**config.mk**
```make
export PLATFORM = ihp-sg13g2
export DESIGN_NAME = dcpu16_mem_arb_flat
export DESIGN_NICKNAME = d
export VERILOG_FILES = /design/src/rtl/dcpu16_mem_arb_if.sv /design/src/rtl/dcpu16_mem_arb.sv /design/src/flat_wrapper.sv
export SDC_FILE = /design/constraint.sdc
export NUM_CORES = 1
export LEC_CHECK = 0
export ABC_CLOCK_PERIOD_IN_PS = 1000
export BUFFER_PORTS_ARGS = -buffer_cell sg13g2_buf_2
export CORE_UTILIZATION = 45
export CTS_CLUSTER_DIAMETER = 120
export DETAILED_ROUTE_END_ITERATION = 8
export PLACE_DENSITY = 0.76
export SYNTH_ARGS = -nofsm -noshare
export SYNTH_HDL_FRONTEND = slang
export SYNTH_SLANG_ARGS = --single-unit
```
**constraint.sdc**
```tcl
create_clock -name clk -period 1 [get_ports clk]
set_input_delay 0.05 -clock clk [delete_from_list [all_inputs] [get_ports clk]]
set_output_delay 0.05 -clock clk [all_outputs]
set_load 0.01 [all_outputs]
```
**src/rtl/dcpu16_mem_arb_if.sv**
```systemverilog
// ---------------------------------------------------------------------------
// dcpu16_mem_arb_if
// Bundles every signal around the DCPU-16 memory arbiter: the core's
// instruction-fetch port (f_*), its data port (g_*), the shared memory bus
// (wb_*) and the status outputs ena/err.
//
// Modports:
//   slave  - the arbiter's view. It serves the two core ports, drives the
//            shared bus and reports ena/err.
//   master - the environment's view. The core issues requests on f_*/g_*
//            and the memory answers on wb_dti/wb_ack.
// ---------------------------------------------------------------------------
interface dcpu16_mem_arb_if;
  // instruction-fetch port
  logic [15:0] f_adr;
  logic        f_stb;
  logic        f_ack;
  logic [15:0] f_dti;
  // data port
  logic [15:0] g_adr;
  logic        g_stb;
  logic        g_wre;
  logic [15:0] g_dto;
  logic        g_ack;
  logic [15:0] g_dti;
  // shared memory bus
  logic [15:0] wb_adr;
  logic [15:0] wb_dto;
  logic        wb_we;
  logic        wb_stb;
  logic        wb_cyc;
  logic [15:0] wb_dti;
  logic        wb_ack;
  // status
  logic        ena;
  logic        err;

  modport slave (
    input  f_adr, f_stb, g_adr, g_stb, g_wre, g_dto, wb_dti, wb_ack,
    output f_ack, f_dti, g_ack, g_dti,
           wb_adr, wb_dto, wb_we, wb_stb, wb_cyc, ena, err
  );

  modport master (
    output f_adr, f_stb, g_adr, g_stb, g_wre, g_dto, wb_dti, wb_ack,
    input  f_ack, f_dti, g_ack, g_dti,
           wb_adr, wb_dto, wb_we, wb_stb, wb_cyc, ena, err
  );
endinterface : dcpu16_mem_arb_if

```
**src/rtl/dcpu16_mem_arb.sv**
```systemverilog
// ---------------------------------------------------------------------------
// dcpu16_mem_arb
// Shares one memory bus between the DCPU-16 fetch port and data port.
// The data port has priority. A fetch that has waited through two data
// grants in a row is served next. Every transfer is bounded by a wait
// counter. A transfer that times out completes with zero data and sets
// a sticky error flag.
//
// Parameters:
//   TMO  - bus-timeout limit in cycles (1..15)
// Ports:
//   clk  - system clock, rising edge
//   rst  - synchronous, active-high reset
//   bus  - dcpu16_mem_arb_if.slave: f_* fetch port, g_* data port,
//          wb_* shared bus master side, ena core clock-enable, err flag
// ---------------------------------------------------------------------------
module dcpu16_mem_arb #(
  parameter int unsigned TMO = 15
) (
  input  logic            clk,
  input  logic            rst,
  dcpu16_mem_arb_if.slave bus
);

  typedef enum logic [1:0] {
    IDLE = 2'd0,
    FBUS = 2'd1,
    GBUS = 2'd2
  } state_e;

  localparam logic [3:0] TMO_W = 4'(TMO);

  state_e      state_q, state_d;
  logic [1:0]  fair_q,  fair_d;   // data grants in a row with a fetch waiting
  logic [3:0]  wait_q,  wait_d;   // bus cycles without wb_ack
  logic        err_q,   err_d;
  logic        f_ack_q, f_ack_d;
  logic        g_ack_q, g_ack_d;
  logic [15:0] f_dti_q, f_dti_d;
  logic [15:0] g_dti_q, g_dti_d;
  logic [15:0] wb_adr_q, wb_adr_d;
  logic [15:0] wb_dto_q, wb_dto_d;
  logic        wb_we_q,  wb_we_d;

  logic        f_elig;
  logic        g_elig;
  logic        turnaround;
  logic        fetch_due;
  logic [3:0]  wait_inc;

  // A port whose ack is high this cycle is finishing. Its stb may still
  // be high, so it must not be granted again.
  assign f_elig     = bus.f_stb & ~f_ack_q;
  assign g_elig     = bus.g_stb & ~g_ack_q;
  // In the ack cycle the requester is still presenting the old request.
  // No decision is made until the cycle after.
  assign turnaround = f_ack_q | g_ack_q;
  assign fetch_due  = (fair_q == 2'd2) && f_elig;
  assign wait_inc   = wait_q + 4'd1;

  always_ff @(posedge clk) begin
    // NOTE: non-blocking (<=) here so every register samples pre-edge values.
    if (rst) begin
      state_q  <= IDLE;
      fair_q   <= '0;
      wait_q   <= '0;
      err_q    <= 1'b0;
      f_ack_q  <= 1'b0;
      g_ack_q  <= 1'b0;
      f_dti_q  <= '0;
      g_dti_q  <= '0;
      wb_adr_q <= '0;
      wb_dto_q <= '0;
      wb_we_q  <= 1'b0;
    end else begin
      state_q  <= state_d;
      fair_q   <= fair_d;
      wait_q   <= wait_d;
      err_q    <= err_d;
      f_ack_q  <= f_ack_d;
      g_ack_q  <= g_ack_d;
      f_dti_q  <= f_dti_d;
      g_dti_q  <= g_dti_d;
      wb_adr_q <= wb_adr_d;
      wb_dto_q <= wb_dto_d;
      wb_we_q  <= wb_we_d;
    end
  end

  always_comb begin
    // NOTE: every _d gets a default first, so no path leaves one unassigned (no latch).
    state_d  = state_q;
    fair_d   = fair_q;
    wait_d   = wait_q;
    err_d    = err_q;
    f_ack_d  = 1'b0;
    g_ack_d  = 1'b0;
    f_dti_d  = f_dti_q;
    g_dti_d  = g_dti_q;
    wb_adr_d = wb_adr_q;
    wb_dto_d = wb_dto_q;
    wb_we_d  = wb_we_q;

    case (state_q)
      IDLE: begin
        // wb_ack is not looked at here, so a stray slave ack is ignored.
        if (!turnaround) begin
          if (g_elig && !fetch_due) begin
            state_d  = GBUS;
            wb_adr_d = bus.g_adr;
            wb_dto_d = bus.g_dto;
            wb_we_d  = bus.g_wre;
            wait_d   = '0;
            // The count only runs while the fetch keeps losing.
            fair_d   = f_elig ? fair_q + 2'd1 : 2'd0;
          end else if (f_elig) begin
            state_d  = FBUS;
            wb_adr_d = bus.f_adr;
            wb_dto_d = '0;
            wb_we_d  = 1'b0;
            wait_d   = '0;
            fair_d   = '0;
          end
        end
      end

      FBUS, GBUS: begin
        if (bus.wb_ack) begin
          state_d = IDLE;
          if (state_q == GBUS) begin
            g_ack_d = 1'b1;
            g_dti_d = bus.wb_dti;
          end else begin
            f_ack_d = 1'b1;
            f_dti_d = bus.wb_dti;
          end
        end else if (wait_inc == TMO_W) begin
          // Timeout: release the bus and finish the request with zero data.
          state_d = IDLE;
          err_d   = 1'b1;
          if (state_q == GBUS) begin
            g_ack_d = 1'b1;
            g_dti_d = '0;
          end else begin
            f_ack_d = 1'b1;
            f_dti_d = '0;
          end
        end else begin
          wait_d = wait_inc;
        end
      end

      default: state_d = IDLE;
    endcase
  end

  assign bus.f_ack  = f_ack_q;
  assign bus.f_dti  = f_dti_q;
  assign bus.g_ack  = g_ack_q;
  assign bus.g_dti  = g_dti_q;
  assign bus.wb_adr = wb_adr_q;
  assign bus.wb_dto = wb_dto_q;
  assign bus.wb_we  = wb_we_q;
  assign bus.wb_stb = (state_q != IDLE);
  assign bus.wb_cyc = (state_q != IDLE);
  assign bus.err    = err_q;
  // Stall the core while either port has a request that is not finishing.
  assign bus.ena    = ~((bus.f_stb & ~f_ack_q) | (bus.g_stb & ~g_ack_q));

endmodule : dcpu16_mem_arb

```
**src/flat_wrapper.sv**
```systemverilog
// flat-port wrapper written by rule: the top's interface ports become plain ports
module dcpu16_mem_arb_flat 
#(
  parameter int unsigned TMO = 15
)
  (clk, rst, bus_f_adr, bus_f_stb, bus_g_adr, bus_g_stb, bus_g_wre, bus_g_dto, bus_wb_dti, bus_wb_ack, bus_f_ack, bus_f_dti, bus_g_ack, bus_g_dti, bus_wb_adr, bus_wb_dto, bus_wb_we, bus_wb_stb, bus_wb_cyc, bus_ena, bus_err);
  dcpu16_mem_arb_if bus_i ();
  input  logic clk;
  input  logic rst;
  input wire logic [$bits(bus_i.f_adr)-1:0] bus_f_adr;
  input wire logic [$bits(bus_i.f_stb)-1:0] bus_f_stb;
  input wire logic [$bits(bus_i.g_adr)-1:0] bus_g_adr;
  input wire logic [$bits(bus_i.g_stb)-1:0] bus_g_stb;
  input wire logic [$bits(bus_i.g_wre)-1:0] bus_g_wre;
  input wire logic [$bits(bus_i.g_dto)-1:0] bus_g_dto;
  input wire logic [$bits(bus_i.wb_dti)-1:0] bus_wb_dti;
  input wire logic [$bits(bus_i.wb_ack)-1:0] bus_wb_ack;
  output wire logic [$bits(bus_i.f_ack)-1:0] bus_f_ack;
  output wire logic [$bits(bus_i.f_dti)-1:0] bus_f_dti;
  output wire logic [$bits(bus_i.g_ack)-1:0] bus_g_ack;
  output wire logic [$bits(bus_i.g_dti)-1:0] bus_g_dti;
  output wire logic [$bits(bus_i.wb_adr)-1:0] bus_wb_adr;
  output wire logic [$bits(bus_i.wb_dto)-1:0] bus_wb_dto;
  output wire logic [$bits(bus_i.wb_we)-1:0] bus_wb_we;
  output wire logic [$bits(bus_i.wb_stb)-1:0] bus_wb_stb;
  output wire logic [$bits(bus_i.wb_cyc)-1:0] bus_wb_cyc;
  output wire logic [$bits(bus_i.ena)-1:0] bus_ena;
  output wire logic [$bits(bus_i.err)-1:0] bus_err;
  assign bus_i.f_adr = bus_f_adr;
  assign bus_i.f_stb = bus_f_stb;
  assign bus_i.g_adr = bus_g_adr;
  assign bus_i.g_stb = bus_g_stb;
  assign bus_i.g_wre = bus_g_wre;
  assign bus_i.g_dto = bus_g_dto;
  assign bus_i.wb_dti = bus_wb_dti;
  assign bus_i.wb_ack = bus_wb_ack;
  assign bus_f_ack = bus_i.f_ack;
  assign bus_f_dti = bus_i.f_dti;
  assign bus_g_ack = bus_i.g_ack;
  assign bus_g_dti = bus_i.g_dti;
  assign bus_wb_adr = bus_i.wb_adr;
  assign bus_wb_dto = bus_i.wb_dto;
  assign bus_wb_we = bus_i.wb_we;
  assign bus_wb_stb = bus_i.wb_stb;
  assign bus_wb_cyc = bus_i.wb_cyc;
  assign bus_ena = bus_i.ena;
  assign bus_err = bus_i.err;
  dcpu16_mem_arb #(.TMO(TMO)) u_core (.clk(clk), .rst(rst), .bus(bus_i));
endmodule
```
**ihp-sg13g2_excerpts/config.mk**
```make
# Excerpt of ihp-sg13g2/config.mk
# The design's config.mk overrides what is set with ?=.
export DONT_USE_CELLS += \
sg13g2_lgcp_1 \
sg13g2_sighold \
sg13g2_slgcp_1 \
sg13g2_dfrbp_2
export CORE_MARGIN ?= 17.5
export PLACE_DENSITY ?= 0.65
export MIN_ROUTING_LAYER    ?= Metal2
export MAX_ROUTING_LAYER    ?= Metal5
```
**ihp-sg13g2_excerpts/tech.lef**
```lef
# Excerpt of ihp-sg13g2/lef/sg13g2_tech.lef
LAYER Metal1
  TYPE ROUTING ;
  DIRECTION HORIZONTAL ;
  PITCH 0.42 ;
  WIDTH 0.16 ;
END Metal1
LAYER Metal2
  TYPE ROUTING ;
  DIRECTION VERTICAL ;
  PITCH 0.48 ;
  WIDTH 0.20 ;
END Metal2
LAYER Metal3
  TYPE ROUTING ;
  DIRECTION HORIZONTAL ;
  PITCH 0.42 ;
  WIDTH 0.20 ;
END Metal3
LAYER Metal4
  TYPE ROUTING ;
  DIRECTION VERTICAL ;
  PITCH 0.48 ;
  WIDTH 0.20 ;
END Metal4
LAYER Metal5
  TYPE ROUTING ;
  DIRECTION HORIZONTAL ;
  PITCH 0.42 ;
  WIDTH 0.20 ;
END Metal5
# Excerpt of ihp-sg13g2/lef/sg13g2_stdcell.lef
SITE CoreSite
  CLASS CORE ;
  SIZE 0.48 BY 3.78 ;
END CoreSite
```
**ihp-sg13g2_excerpts/setRC.tcl**
```tcl
# Excerpt of ihp-sg13g2/setRC.tcl
# Resistance in kohm and capacitance in pF, per um of wire. Final timing uses extracted values instead.
set_layer_rc -layer Metal2 -resistance 2.53519E-03 -capacitance 1.69121E-04
set_layer_rc -layer Metal3 -resistance 1.54329E-03 -capacitance 1.82832E-04
set_layer_rc -layer Metal4 -resistance 6.31424E-04 -capacitance 1.66454E-04
set_layer_rc -layer Metal5 -resistance 6.84051E-04 -capacitance 8.57431E-05
set_wire_rc -signal -resistance 2.07259E-03 -capacitance 1.73072E-04
set_wire_rc -clock -resistance 2.48603E-03 -capacitance 1.44812E-04
```
**ihp-sg13g2_excerpts/cells.lib**
```liberty
/* An excerpt, not the whole library; the values are those that the flow read. It holds, for a
   selection of cell families, the type with the most total area after synthesis of run 1. Some
   cells of the worst setup path after layout of run 1 are included. Some of that path's arcs have
   their delay table, with only the index points near the path's slews and loads. The other tables
   are samples, cut to their first index points. Everything else is left out. */
/* ihp-sg13g2/lib/sg13g2_stdcell_typ_1p20V_25C.lib */
library (sg13g2_stdcell_typ_1p20V_25C) {
  delay_model : table_lookup;
  capacitive_load_unit (1,pf);
  leakage_power_unit : "1pW";
  time_unit : "1ns";
  voltage_unit : "1V";
  nom_temperature : 25;
  nom_voltage : 1.2;
  operating_conditions (sg13g2_stdcell_typ_1p20V_25C) {
    process : 1;
    temperature : 25;
    voltage : 1.2;
  }
  lu_table_template (TIMING_DELAY_7x7ds1) {
    variable_1 : input_net_transition;
    variable_2 : total_output_net_capacitance;
  }
  power_lut_template (passive_POWER_7x1ds1) {
    variable_1 : input_transition_time;
  }
  cell (sg13g2_a21oi_1) {
    area : 9.072;
    cell_leakage_power : 114.477;
    pin (Y) {
      direction : "output";
      function : "!((A1*A2)+B1)";
      timing () {
        related_pin : "A2";
        timing_sense : negative_unate;
        timing_type : combinational;
        cell_rise (TIMING_DELAY_7x7ds1) {
          index_1 ("0.0186, 0.0966");
          index_2 ("0.001, 0.0234");
          values ( \
            "0.0549455, 0.186451", \
            "0.0831245, 0.219637" \
          );
        }
      }
    }
    pin (A1) {
      direction : "input";
      capacitance : 0.00301392;
    }
    pin (A2) {
      direction : "input";
      capacitance : 0.00304949;
    }
    pin (B1) {
      direction : "input";
      capacitance : 0.00287829;
    }
  }
  cell (sg13g2_and2_2) {
    area : 10.8864;
    pin (X) {
      direction : "output";
      function : "(A*B)";
      timing () {
        related_pin : "A";
        timing_sense : positive_unate;
        timing_type : combinational;
        cell_rise (TIMING_DELAY_7x7ds1) {
          index_1 ("0.0966, 0.174, 0.3294");
          index_2 ("0.001, 0.0468");
          values ( \
            "0.118442, 0.19711", \
            "0.144467, 0.225039", \
            "0.182449, 0.26686" \
          );
        }
      }
    }
    pin (A) {
      direction : "input";
      capacitance : 0.00253864;
    }
    pin (B) {
      direction : "input";
      capacitance : 0.00255322;
    }
  }
  cell (sg13g2_dfrbpq_1) {
    area : 48.9888;
    cell_leakage_power : 510.516;
    pin (Q) {
      direction : "output";
      function : "IQ";
    }
    pin (CLK) {
      direction : "input";
      capacitance : 0.00276968;
      internal_power () {
        rise_power (passive_POWER_7x1ds1) {
          index_1 ("0.0186, 0.0966");
          values ( \
            "0.0110468, 0.0106605" \
          );
        }
      }
    }
    pin (D) {
      direction : "input";
      capacitance : 0.00141962;
    }
    pin (RESET_B) {
      direction : "input";
      capacitance : 0.00508666;
    }
    ff (IQ,IQN) {
      clear : "RESET_B'";
      clocked_on : "CLK";
      next_state : "D";
    }
  }
  cell (sg13g2_dfrbpq_2) {
    area : 50.8032;
    pin (Q) {
      direction : "output";
      function : "IQ";
      timing () {
        related_pin : "CLK";
        timing_sense : non_unate;
        timing_type : rising_edge;
        cell_fall (TIMING_DELAY_7x7ds1) {
          index_1 ("0.0186, 0.0966, 0.174");
          index_2 ("0.001, 0.0468");
          values ( \
            "0.166796, 0.229169", \
            "0.204373, 0.266674", \
            "0.229688, 0.291984" \
          );
        }
      }
    }
    pin (CLK) {
      direction : "input";
      capacitance : 0.00277906;
    }
    pin (D) {
      direction : "input";
      capacitance : 0.00142328;
    }
    pin (RESET_B) {
      direction : "input";
      capacitance : 0.00513072;
    }
    ff (IQ,IQN) {
      clear : "RESET_B'";
      clocked_on : "CLK";
      next_state : "D";
    }
  }
  cell (sg13g2_nand3_1) {
    area : 9.072;
    cell_leakage_power : 87.1848;
    pin (Y) {
      direction : "output";
      function : "!(A*B*C)";
    }
    pin (A) {
      direction : "input";
      capacitance : 0.00287977;
    }
    pin (B) {
      direction : "input";
      capacitance : 0.00300949;
    }
    pin (C) {
      direction : "input";
      capacitance : 0.00297917;
    }
  }
  cell (sg13g2_nor4_2) {
    area : 21.7728;
    pin (Y) {
      direction : "output";
      function : "!(A+B+C+D)";
      timing () {
        related_pin : "A";
        timing_sense : negative_unate;
        timing_type : combinational;
        cell_rise (TIMING_DELAY_7x7ds1) {
          index_1 ("0.0186, 0.0966");
          index_2 ("0.001, 0.0468");
          values ( \
            "0.111204, 0.386114", \
            "0.13666, 0.41212" \
          );
        }
      }
    }
    pin (A) {
      direction : "input";
      capacitance : 0.00575888;
    }
    pin (B) {
      direction : "input";
      capacitance : 0.00571716;
    }
    pin (C) {
      direction : "input";
      capacitance : 0.00567206;
    }
    pin (D) {
      direction : "input";
      capacitance : 0.00553397;
    }
  }
  cell (sg13g2_o21ai_1) {
    area : 9.072;
    cell_leakage_power : 126.64;
    pin (Y) {
      direction : "output";
      function : "!((A1+A2)*B1)";
    }
    pin (A1) {
      direction : "input";
      capacitance : 0.00337155;
    }
    pin (A2) {
      direction : "input";
      capacitance : 0.0033406;
    }
    pin (B1) {
      direction : "input";
      capacitance : 0.00320963;
    }
  }
}
```
======== Use of the excerpt's cells after synthesis of run 1 ========
instances and area
  library cell                   number  total area (um^2)
  dfrbpq_1                       76      3,723.1
  a21oi_1                        73      662.3
  nand3_1                        52      471.7
  o21ai_1                        50      453.6
  nor4_2                         1       21.8
  types not in the excerpt (23)  148     1,473.3
  all cells                      400     6,805.8

======== Cell delays on the worst setup path of the routed design of run 1 ========
Extracted parasitics: loads include the wires, and delays are computed at the effective capacitance, not at the whole load.
start of the path
  kind .................................... reg-to-reg
  launch clock arrival .................... 0.3228 ns
arc by arc
  library cell  pins    transitions  input wire delay (ns)  input slew (ns)  load (pF)  arc delay (ns)
  dfrbpq_2      CLK->Q  rise->fall   0.0000                 0.0321           0.0143     0.1914
  nor4_2        A->Y    fall->rise   0.0002                 0.0350           0.0072     0.1537
  and2_2        A->X    rise->rise   0.0001                 0.1214           0.0136     0.1485
  buf_8         A->X    rise->rise   0.0002                 0.0472           0.0596     0.0922
  buf_16        A->X    rise->rise   0.0013                 0.0423           0.0378     0.0747
  buf_16        A->X    rise->rise   0.0004                 0.0241           0.0323     0.0647
  nand3_1       A->Y    rise->fall   0.0008                 0.0220           0.0043     0.0652
  a21oi_1       A2->Y   fall->rise   0.0000                 0.0605           0.0033     0.0838
at the end point
  data arrival time ....................... 1.2000 ns
  required time ........................... 1.1988 ns
  slack ................................... -0.0013 ns

==> results of run 1 <==
worst max-delay path: cells and delay by family, from the launching register on:
family	cells	cell delay [ns]
AO/OA/AOI/OAI	1	0.08
buffers and inverters	3	0.22
flip-flops	1	0.19
AND/OR/NAND/NOR	3	0.37
logic make-up after synthesis:
logic type | synth area share
other | 0.00107
buffers and inverters | 0.0928
DFF | 0.547
and+or+nand+nor | 0.144
AOI/OAI and AO/OA | 0.168
xor gates and xnor gates | 0.00427
muxes | 0.0427
per-layer routing:
layer	vias to the layer above	GRT usage
Metal4	2	0.00184
Metal2	1834	0.261
Metal5	-	0
Metal3	163	0.130
Metal1	2045	-
placed cells by master (no fill, tap or decap), drive strengths merged:
cell / count
dlygate4sd3: 66
or2: 2
a22oi: 1
nor3: 4
nand2: 24
xnor2: 1
a221oi: 1
mux2: 16
nand3: 52
nand3b: 3
nor2b: 6
a21oi: 73
o21ai: 50
and2: 5
nand2b: 4
nor2: 6
xor2: 1
tiehi: 76
buf: 237
dfrbpq: 76
inv: 39
nand4: 2
nor4: 2
area by class of cell:
class | count | area, sq um
tie cells | 76 | 552
flip-flops and latches | 76 | 3730
inverters | 35 | 191
multi-input cells | 253 | 2470
clock buffers | 17 | 392
fillers | 634 | 4110
repair buffers | 286 | 3340
clock inverters | 4 | 21.8
repair_timing:
item / CTS / global route
setup buffers: 4 / 7
cloned: 0 / 0
setup endpoints to repair: 33 / 69
endpoints found under the hold margin: 65 / 0
resized for setup: 12 / 30
pin swaps: 6 / 20
hold buffers: 66 / 0
final timing paths:
check	from	end	slack [ns]	cells past startpoint
worst max-delay path	u_core.bus.f_ack	u_core.bus.wb_dto[5]	-0.001	7
worst min-delay path	bus_g_stb	u_core.fair_q[1]	0.03	4
worst max register to register	u_core.bus.f_ack	u_core.bus.wb_dto[5]	-0.001	7
worst min register to register	u_core.bus.wb_dto[9]	u_core.bus.wb_dto[9]	0.29	2
registers in the layout, indices dropped and copies added, names as in the netlist:
name               flops
u_core.bus.wb_we       1
u_core.bus.wb_dto     16
u_core.bus.f_dti      16
u_core.bus.f_ack       1
u_core.state_q         2
u_core.bus.g_dti      16
u_core.bus.wb_adr     16
u_core.fair_q          2
u_core.bus.err         1
u_core.bus.g_ack       1
u_core.wait_q          4
where the power goes:
group	internal (mW)	switching (mW)
clock	1.21	0.791
sequential	4.35	0.0683
combinational	0.710	0.566
total	6.28	1.43
metrics by stage:
stage	TNS, ns	setup slack (ns)	area, sq um
after floorplan	0	0.0409	7350
after global placement	0	0.0164	8890
after detailed placement	-0.949	-0.110	8910
after CTS	-0.0579	-0.0158	10500
after global routing	-1.32	-0.0815	10700
final	-0.00128	-0.00128	10700
==> flow_summary.ini, run 1 <==
[route]
wl_metal3_mm = 6.72
wire_per_inst_um = 23.4
wirelength_metal2_mm = 9.81
drtIter0Drc = 263
wl_metal4_um = 958
drc_errors = 0
via_per_inst = 5.41
routed_wl_mm = 17.5
dr.pass1.iters = 4
detail-route-antenna-nets = 0
vias = 4044
top_layer_used = Metal5

[yosys]
ys_ff_latch = 76
synthCells = 400
synth_commonest_cells = dfrbpq_1, a21oi_1, nand3_1, o21ai_1, inv_1
synth_top_area_cell = dfrbpq_1
avgSynthCellArea_sq_um = 17.0
netlist_area_sq_um = 6810
yosysSeqAreaShare = 0.547
ys_types = 28
ys.warnings.count = 1
synth_top_area_frac = 0.547
synth_flop_cell = dfrbpq_1
synth_most_common_cell = dfrbpq_1
synthTopCellsByArea = dfrbpq_1, a21oi_1, nand3_1

[critical_path]
critPathMaxFanout = 7
critPathKind = flop to flop
worstPathRequired_ns = 1.20
cp-start-kind = flop
cp.arrival_ns = 1.20
slowest_stage = dfrbpq_2
cp_slowest_stage_delay_ns = 0.19
worstPathCellList = nor4_2 -> and2_2 -> buf_8 -> buf_16 -> buf_16 -> nand3_1 -> a21oi_1
endpoint_kind = flop
crit_top_cell = buf_16

[floorplanning]
core_area_sq_um = 14800
die_y_um = 158
num_rows = 32
initial_core_util = 0.460
die_area_sq_um = 25000
die_x_um = 158
ioPinCount = 141
tap_cells = 0

[clock_tree]
htree_levels = 4
cts_tree = done
path_clk_slew_ns = 0.03
clk_path_buf_depth = 2
clock_latency_ns = 0.33
cts_buffers = 17
cts-root-buf = buf_4
clkSinkCount = 76

[global_routing]
first_global_vias = 3937
grt_max_degree = 17
grt_pass1_wl_mm = 26.5
track_usage = 0.0946
antenna_found_initial = 0
overflow = 0

[sta]
period_needed_ns = 1.00
setup_viol = 1
skew_ns = 0.00669
grt_setup_unrepaired = true
slew_viol_final = 0
finalHoldViolCount = 0
period_share = 1.00
setup_ws_ns = -0.00128
max_freq_ghz = 0.999
holdWs_ns = 0.0308
drv_fanout = 1
slew_headroom = 0.906
worst_pin_slew_ns = 0.235

[power]
power.density_nw_per_um2 = 720
power.total_mw = 7.70
p_leak_nw = 352
peakVddDrop_mv = 15.8

[layout]
n_antenna_cell = 0
finalNonFillerCells = 747
utilization = 0.723
fin_nets = 815
area_growth_pct = 57.2
drive_above_1_share = 0.281

[placed_design]
dp_hpwl_mm = 12.5
dp_cells = 651
gp_congestion = 0.593
place.port_buffers = 140

[outcome]
violations = fanout limit, setup timing
run_status = complete, but fails checks

[job]
cap_violations = 0

[min_path]
min_path_type = primary input to flop
Note: power is estimated with default switching activity, not from simulation.
==> inputs of run 2 (changes only) <==
- GPL_TIMING_DRIVEN: unset -> 0
==> flow_summary.ini, run 2 (synthesized netlist as in run 1, its figures left out) <==
[outcome]
run_status = complete, but fails checks
violations = fanout limit, setup timing

[layout]
fin_nets = 839
layout_common_cells = buf_2, tiehi, dfrbpq_1
finalNonFillerCells = 771
utilization = 0.778
area_growth_pct = 69.2
drive_above_1_share = 0.302
mostFrequentLayoutCell = buf_2
fillers = 558
n_antenna_cell = 0

[critical_path]
critPathKind = flop to flop
cp.arrival_ns = 1.32
endpoint_kind = flop
critPathMaxFanout = 8
cp-start-kind = flop
reg2reg_slack_ns = -0.12
worstPathRequired_ns = 1.20

[route]
detail-route-antenna-nets = 0
via_per_inst = 5.61
wl_metal3_mm = 7.51
wire_per_inst_um = 26.6
wirelength_metal2_mm = 11.2
wl_metal4_mm = 1.83
vias = 4327
drc_errors = 0
routed_wl_mm = 20.5
drtIter0Drc = 334
dr.pass1.iters = 4

[floorplanning]
ioPinCount = 141
initial_core_util = 0.460
die_y_um = 158
tap_cells = 0
die_x_um = 158
core_area_sq_um = 14800
die_area_sq_um = 25000
num_rows = 32

[power]
p_leak_nw = 326
switchingPower_mw = 1.55
switching_share = 0.194
power.density_nw_per_um2 = 695
peakVddDrop_mv = 10.5
p_int_mw = 6.46
seqPwrFrac = 0.553
clock_power_share = 0.254
combPwrFrac = 0.193
power.total_mw = 8.01

[sta]
finalHoldViolCount = 0
setup_ws_ns = -0.121
setup_viol = 48
max_freq_ghz = 0.892
skew_ns = 0.00429
period_needed_ns = 1.12
grt_setup_unrepaired = true
worst_pin_slew_ns = 0.259
period_share = 1.12
slew_headroom = 0.897
slew_viol_final = 0
drv_fanout = 1

[min_path]
min_path_type = primary input to flop

[clock_tree]
cts-root-buf = buf_4
cts_tree = done
cts_buffers = 17
htree_levels = 4
path_clk_slew_ns = 0.04
clkSinkCount = 76
clk_path_buf_depth = 2
clock_latency_ns = 0.33

[placed_design]
dp_hpwl_mm = 13.2
gp_congestion = 0.588
dp_cells = 646
place.port_buffers = 138

[global_routing]
overflow = 0
grt_max_degree = 17
first_global_vias = 4124
track_usage = 0.107
grt_pass1_wl_mm = 29.5
antenna_found_initial = 0

[job]
cap_violations = 0
==> run 2: critical path: stages, from the launching register on <==
cell	delay (ns)
dfrbpq_2	0.21
nor4_2	0.15
and2_2	0.17
buf_16	0.10
buf_16	0.07
buf_16	0.06
nand3_1	0.10
a21oi_1	0.11
==> run 2: final cells by class <==
| class | instances | area (sq um) | area share |
|---|---|---|---|
| timing repair buffer | 278 | 3500 | 0.304 |
| multi-input combinational | 253 | 2540 | 0.221 |
| clock inverter | 4 | 21.8 | 0.00189 |
| sequential | 76 | 3740 | 0.325 |
| buffer | 32 | 581 | 0.0504 |
| tie | 76 | 552 | 0.0479 |
| inverter | 35 | 191 | 0.0165 |
| clock buffer | 17 | 392 | 0.0340 |
==> run 2: worst paths after layout <==
path,from,to,cells past startpoint
hold reg to reg,u_core.bus.wb_dto[12],u_core.bus.wb_dto[12],2
setup reg to reg,u_core.state_q[0],u_core.bus.wb_dto[6],7
setup / recovery,u_core.state_q[0],u_core.bus.wb_dto[6],7
hold / removal,bus_g_stb,u_core.fair_q[1],4
==> run 2: routing by layer <==
| layer | global-route usage | share of wire |
|---|---|---|
| Metal5 | 0 | 0.00049 |
| Metal4 | 0.0127 | 0.089 |
| Metal3 | 0.140 | 0.37 |
| Metal2 | 0.293 | 0.54 |
==> run 2: metrics by stage <==
step / cell area (sq um) / TNS [ns] / hold slack [ns] / setup WS, ns
after detailed placement: 8840 / -26.57 / 0.233 / -0.650
after global routing: 11500 / -5.47 / 0.0217 / -0.165
final: 11500 / -1.84 / 0.0325 / -0.121
after global placement: 8600 / -3.39 / 0.230 / -0.112
after floorplan: 7350 / 0 / 0.164 / 0.0409
after CTS: 11000 / -0.552 / 0.00932 / -0.0516
==> run 2: power by group through the flow <==
stage                     clock, mW  combinational (mW)  sequential (mW)
after floorplan                   0               0.514             4.48
after global placement            0               0.894             4.46
after detailed placement          0               0.967             4.46
after CTS                      2.05                1.37             4.42
after global routing           2.19                1.66             4.44
final                          2.03                1.55             4.43
==> run 2: what timing repair did <==
item | in CTS | in global routing
setup buffers | 20 | 22
endpoints found under the hold margin | 65 | 0
endpoints found under the setup margin | 70 | 65
resized for setup | 81 | 41
pin swaps | 39 | 55
hold buffers | 66 | 0
==> inputs of run 3 (changes only) <==
- ABC_CLOCK_PERIOD_IN_PS: 1000 -> 940
- clock period: 1 -> 0.94 ns (I/O delays scaled with it)
==> flow_summary.ini, run 3 (synthesized netlist as in run 1, its figures left out) <==
[outcome]
run_status = complete, but fails checks
violations = fanout limit, setup timing

[sta]
slew_headroom = 0.900
period_share = 1.21
grt_setup_unrepaired = true
worst_pin_slew_ns = 0.250
period_needed_ns = 1.13
setup_viol = 75
max_freq_ghz = 0.882
setup_ws_ns = -0.194
finalHoldViolCount = 0
holdWs_ns = 0.0325
skew_ns = 0.0107
drv_fanout = 1
slew_viol_final = 0

[route]
wirelength_metal2_mm = 12.2
wl_metal4_mm = 1.63
detail-route-antenna-nets = 0
routed_wl_mm = 21.8
drtIter0Drc = 349
top_layer_used = Metal5
drc_errors = 0
via_per_inst = 5.68
dr.pass1.iters = 5
wire_per_inst_um = 27.4
wl_metal3_mm = 7.88
vias = 4507

[critical_path]
critPathKind = flop to flop
crit_top_cell = buf_16
worstPathRequired_ns = 1.14
endpoint_kind = flop
slowest_stage = dfrbpq_2
cp-start-kind = flop
cp_slowest_stage_delay_ns = 0.22
worstPathCellList = nor4_2 -> and2_1 -> buf_8 -> buf_16 -> buf_16 -> buf_16 -> nand3_1 -> a21oi_2
critPathMaxFanout = 8
cp.arrival_ns = 1.34
critPathTopFamily = simple AND/OR/NAND/NOR gates
crit_buf_inv = 4

[layout]
fillers = 497
fin_nets = 850
design_area_sq_um = 11900
mostFrequentLayoutCell = buf_2
n_antenna_cell = 0
layout_common_cells = buf_2, tiehi, dfrbpq_1
drive_above_1_share = 0.313
area_growth_pct = 75.0

[global_routing]
first_global_vias = 4175
grt_max_degree = 17
track_usage = 0.109
overflow = 0
grt_pass1_wl_mm = 30.0
antenna_found_initial = 0

[placed_design]
place_ws_ns = -0.675
dp_hpwl_mm = 13.2
place.port_buffers = 138
place_area_sq_um = 8850
gp_congestion = 0.584

[clock_tree]
clk_path_buf_depth = 2
htree_levels = 4
clock_latency_ns = 0.34
cts_buffers = 17
cts_tree = done
clkSinkCount = 76
cts-root-buf = buf_4
path_clk_slew_ns = 0.04

[power]
power.density_nw_per_um2 = 744
peakVddDrop_mv = 14.5
p_leak_nw = 321

[floorplanning]
die_area_sq_um = 25000
initial_core_util = 0.460
ioPinCount = 141
die_y_um = 158
core_area_sq_um = 14800
num_rows = 32
tap_cells = 0
die_x_um = 158

[job]
cap_violations = 0

[min_path]
min_path_type = primary input to flop
-- run 3: cell count changes in the layout (fill, tap and decap cells not counted), moves of 3 or more --
cell     previous run  this run
buf_8              26        43
buf_1              60        66
a21oi_1            60        63
a21oi_2            13        10
-- run 3: stage by stage --
step / TNS [ns] / cells / utilization / power [mW]
after floorplan: 0 / 475 / - / 5.32
after global placement: -5.33 / 613 / 0.581 / 5.69
after detailed placement: -29.39 / 646 / 0.597 / 5.78
after CTS: -4.31 / 773 / 0.760 / 8.60
after global routing: -11.91 / 793 / 0.804 / 9.13
final: -7.87 / 793 / 0.804 / 8.86
-- run 3: what timing repair did --
| action | 4_1_cts | 5_1_grt |
|---|---|---|
| pin swaps | 70 | 62 |
| hold buffers | 66 | 0 |
| setup buffers | 32 | 23 |
| resized for setup | 93 | 58 |
| endpoints found under the setup margin | 73 | 78 |
| hold endpoints to repair | 65 | 0 |
-- run 3: cell type report --
type | instances | area (sq um) | share of cell area
Buffer | 31 | 617 | 0.0518
Clock buffer | 28 | 472 | 0.0396
Sequential cell | 76 | 3740 | 0.314
Multi-Input combinational cell | 253 | 2540 | 0.213
Tie cell | 76 | 552 | 0.0463
Timing Repair Buffer | 290 | 3780 | 0.317
Clock inverter | 4 | 21.8 | 0.00183
Inverter | 35 | 191 | 0.0160
-- run 3: report_power, final --
group	internal [mW]	switching [mW]
sequential	4.63	0.0828
clock	1.43	0.927
combinational	1.05	0.742
total	7.11	1.75
-- run 3: worst register-to-register path, stage by stage (launching register included) --
cell and delay, ns:
dfrbpq_2 0.22, nor4_2 0.16, and2_1 0.14, buf_8 0.08
buf_16 0.08, buf_16 0.07, buf_16 0.07, nand3_1 0.10
a21oi_2 0.08
-- run 3: path summary, 6_finish.rpt --
kind,start,endpoint,slack [ns],cells past startpoint
setup / recovery,u_core.state_q[0],u_core.bus.wb_dto[7],-0.19,8
hold / removal,bus_g_stb,u_core.fair_q[1],0.03,4
hold reg to reg,u_core.bus.wb_dto[8],u_core.bus.wb_dto[8],0.29,2
setup reg to reg,u_core.state_q[0],u_core.bus.wb_dto[7],-0.19,8
-- run 3: metal layers --
metal	vias to the layer above	track usage
Metal3	257	0.138
Metal4	3	0.0132
Metal5	-	0
Metal1	2137	-
Metal2	2110	0.306
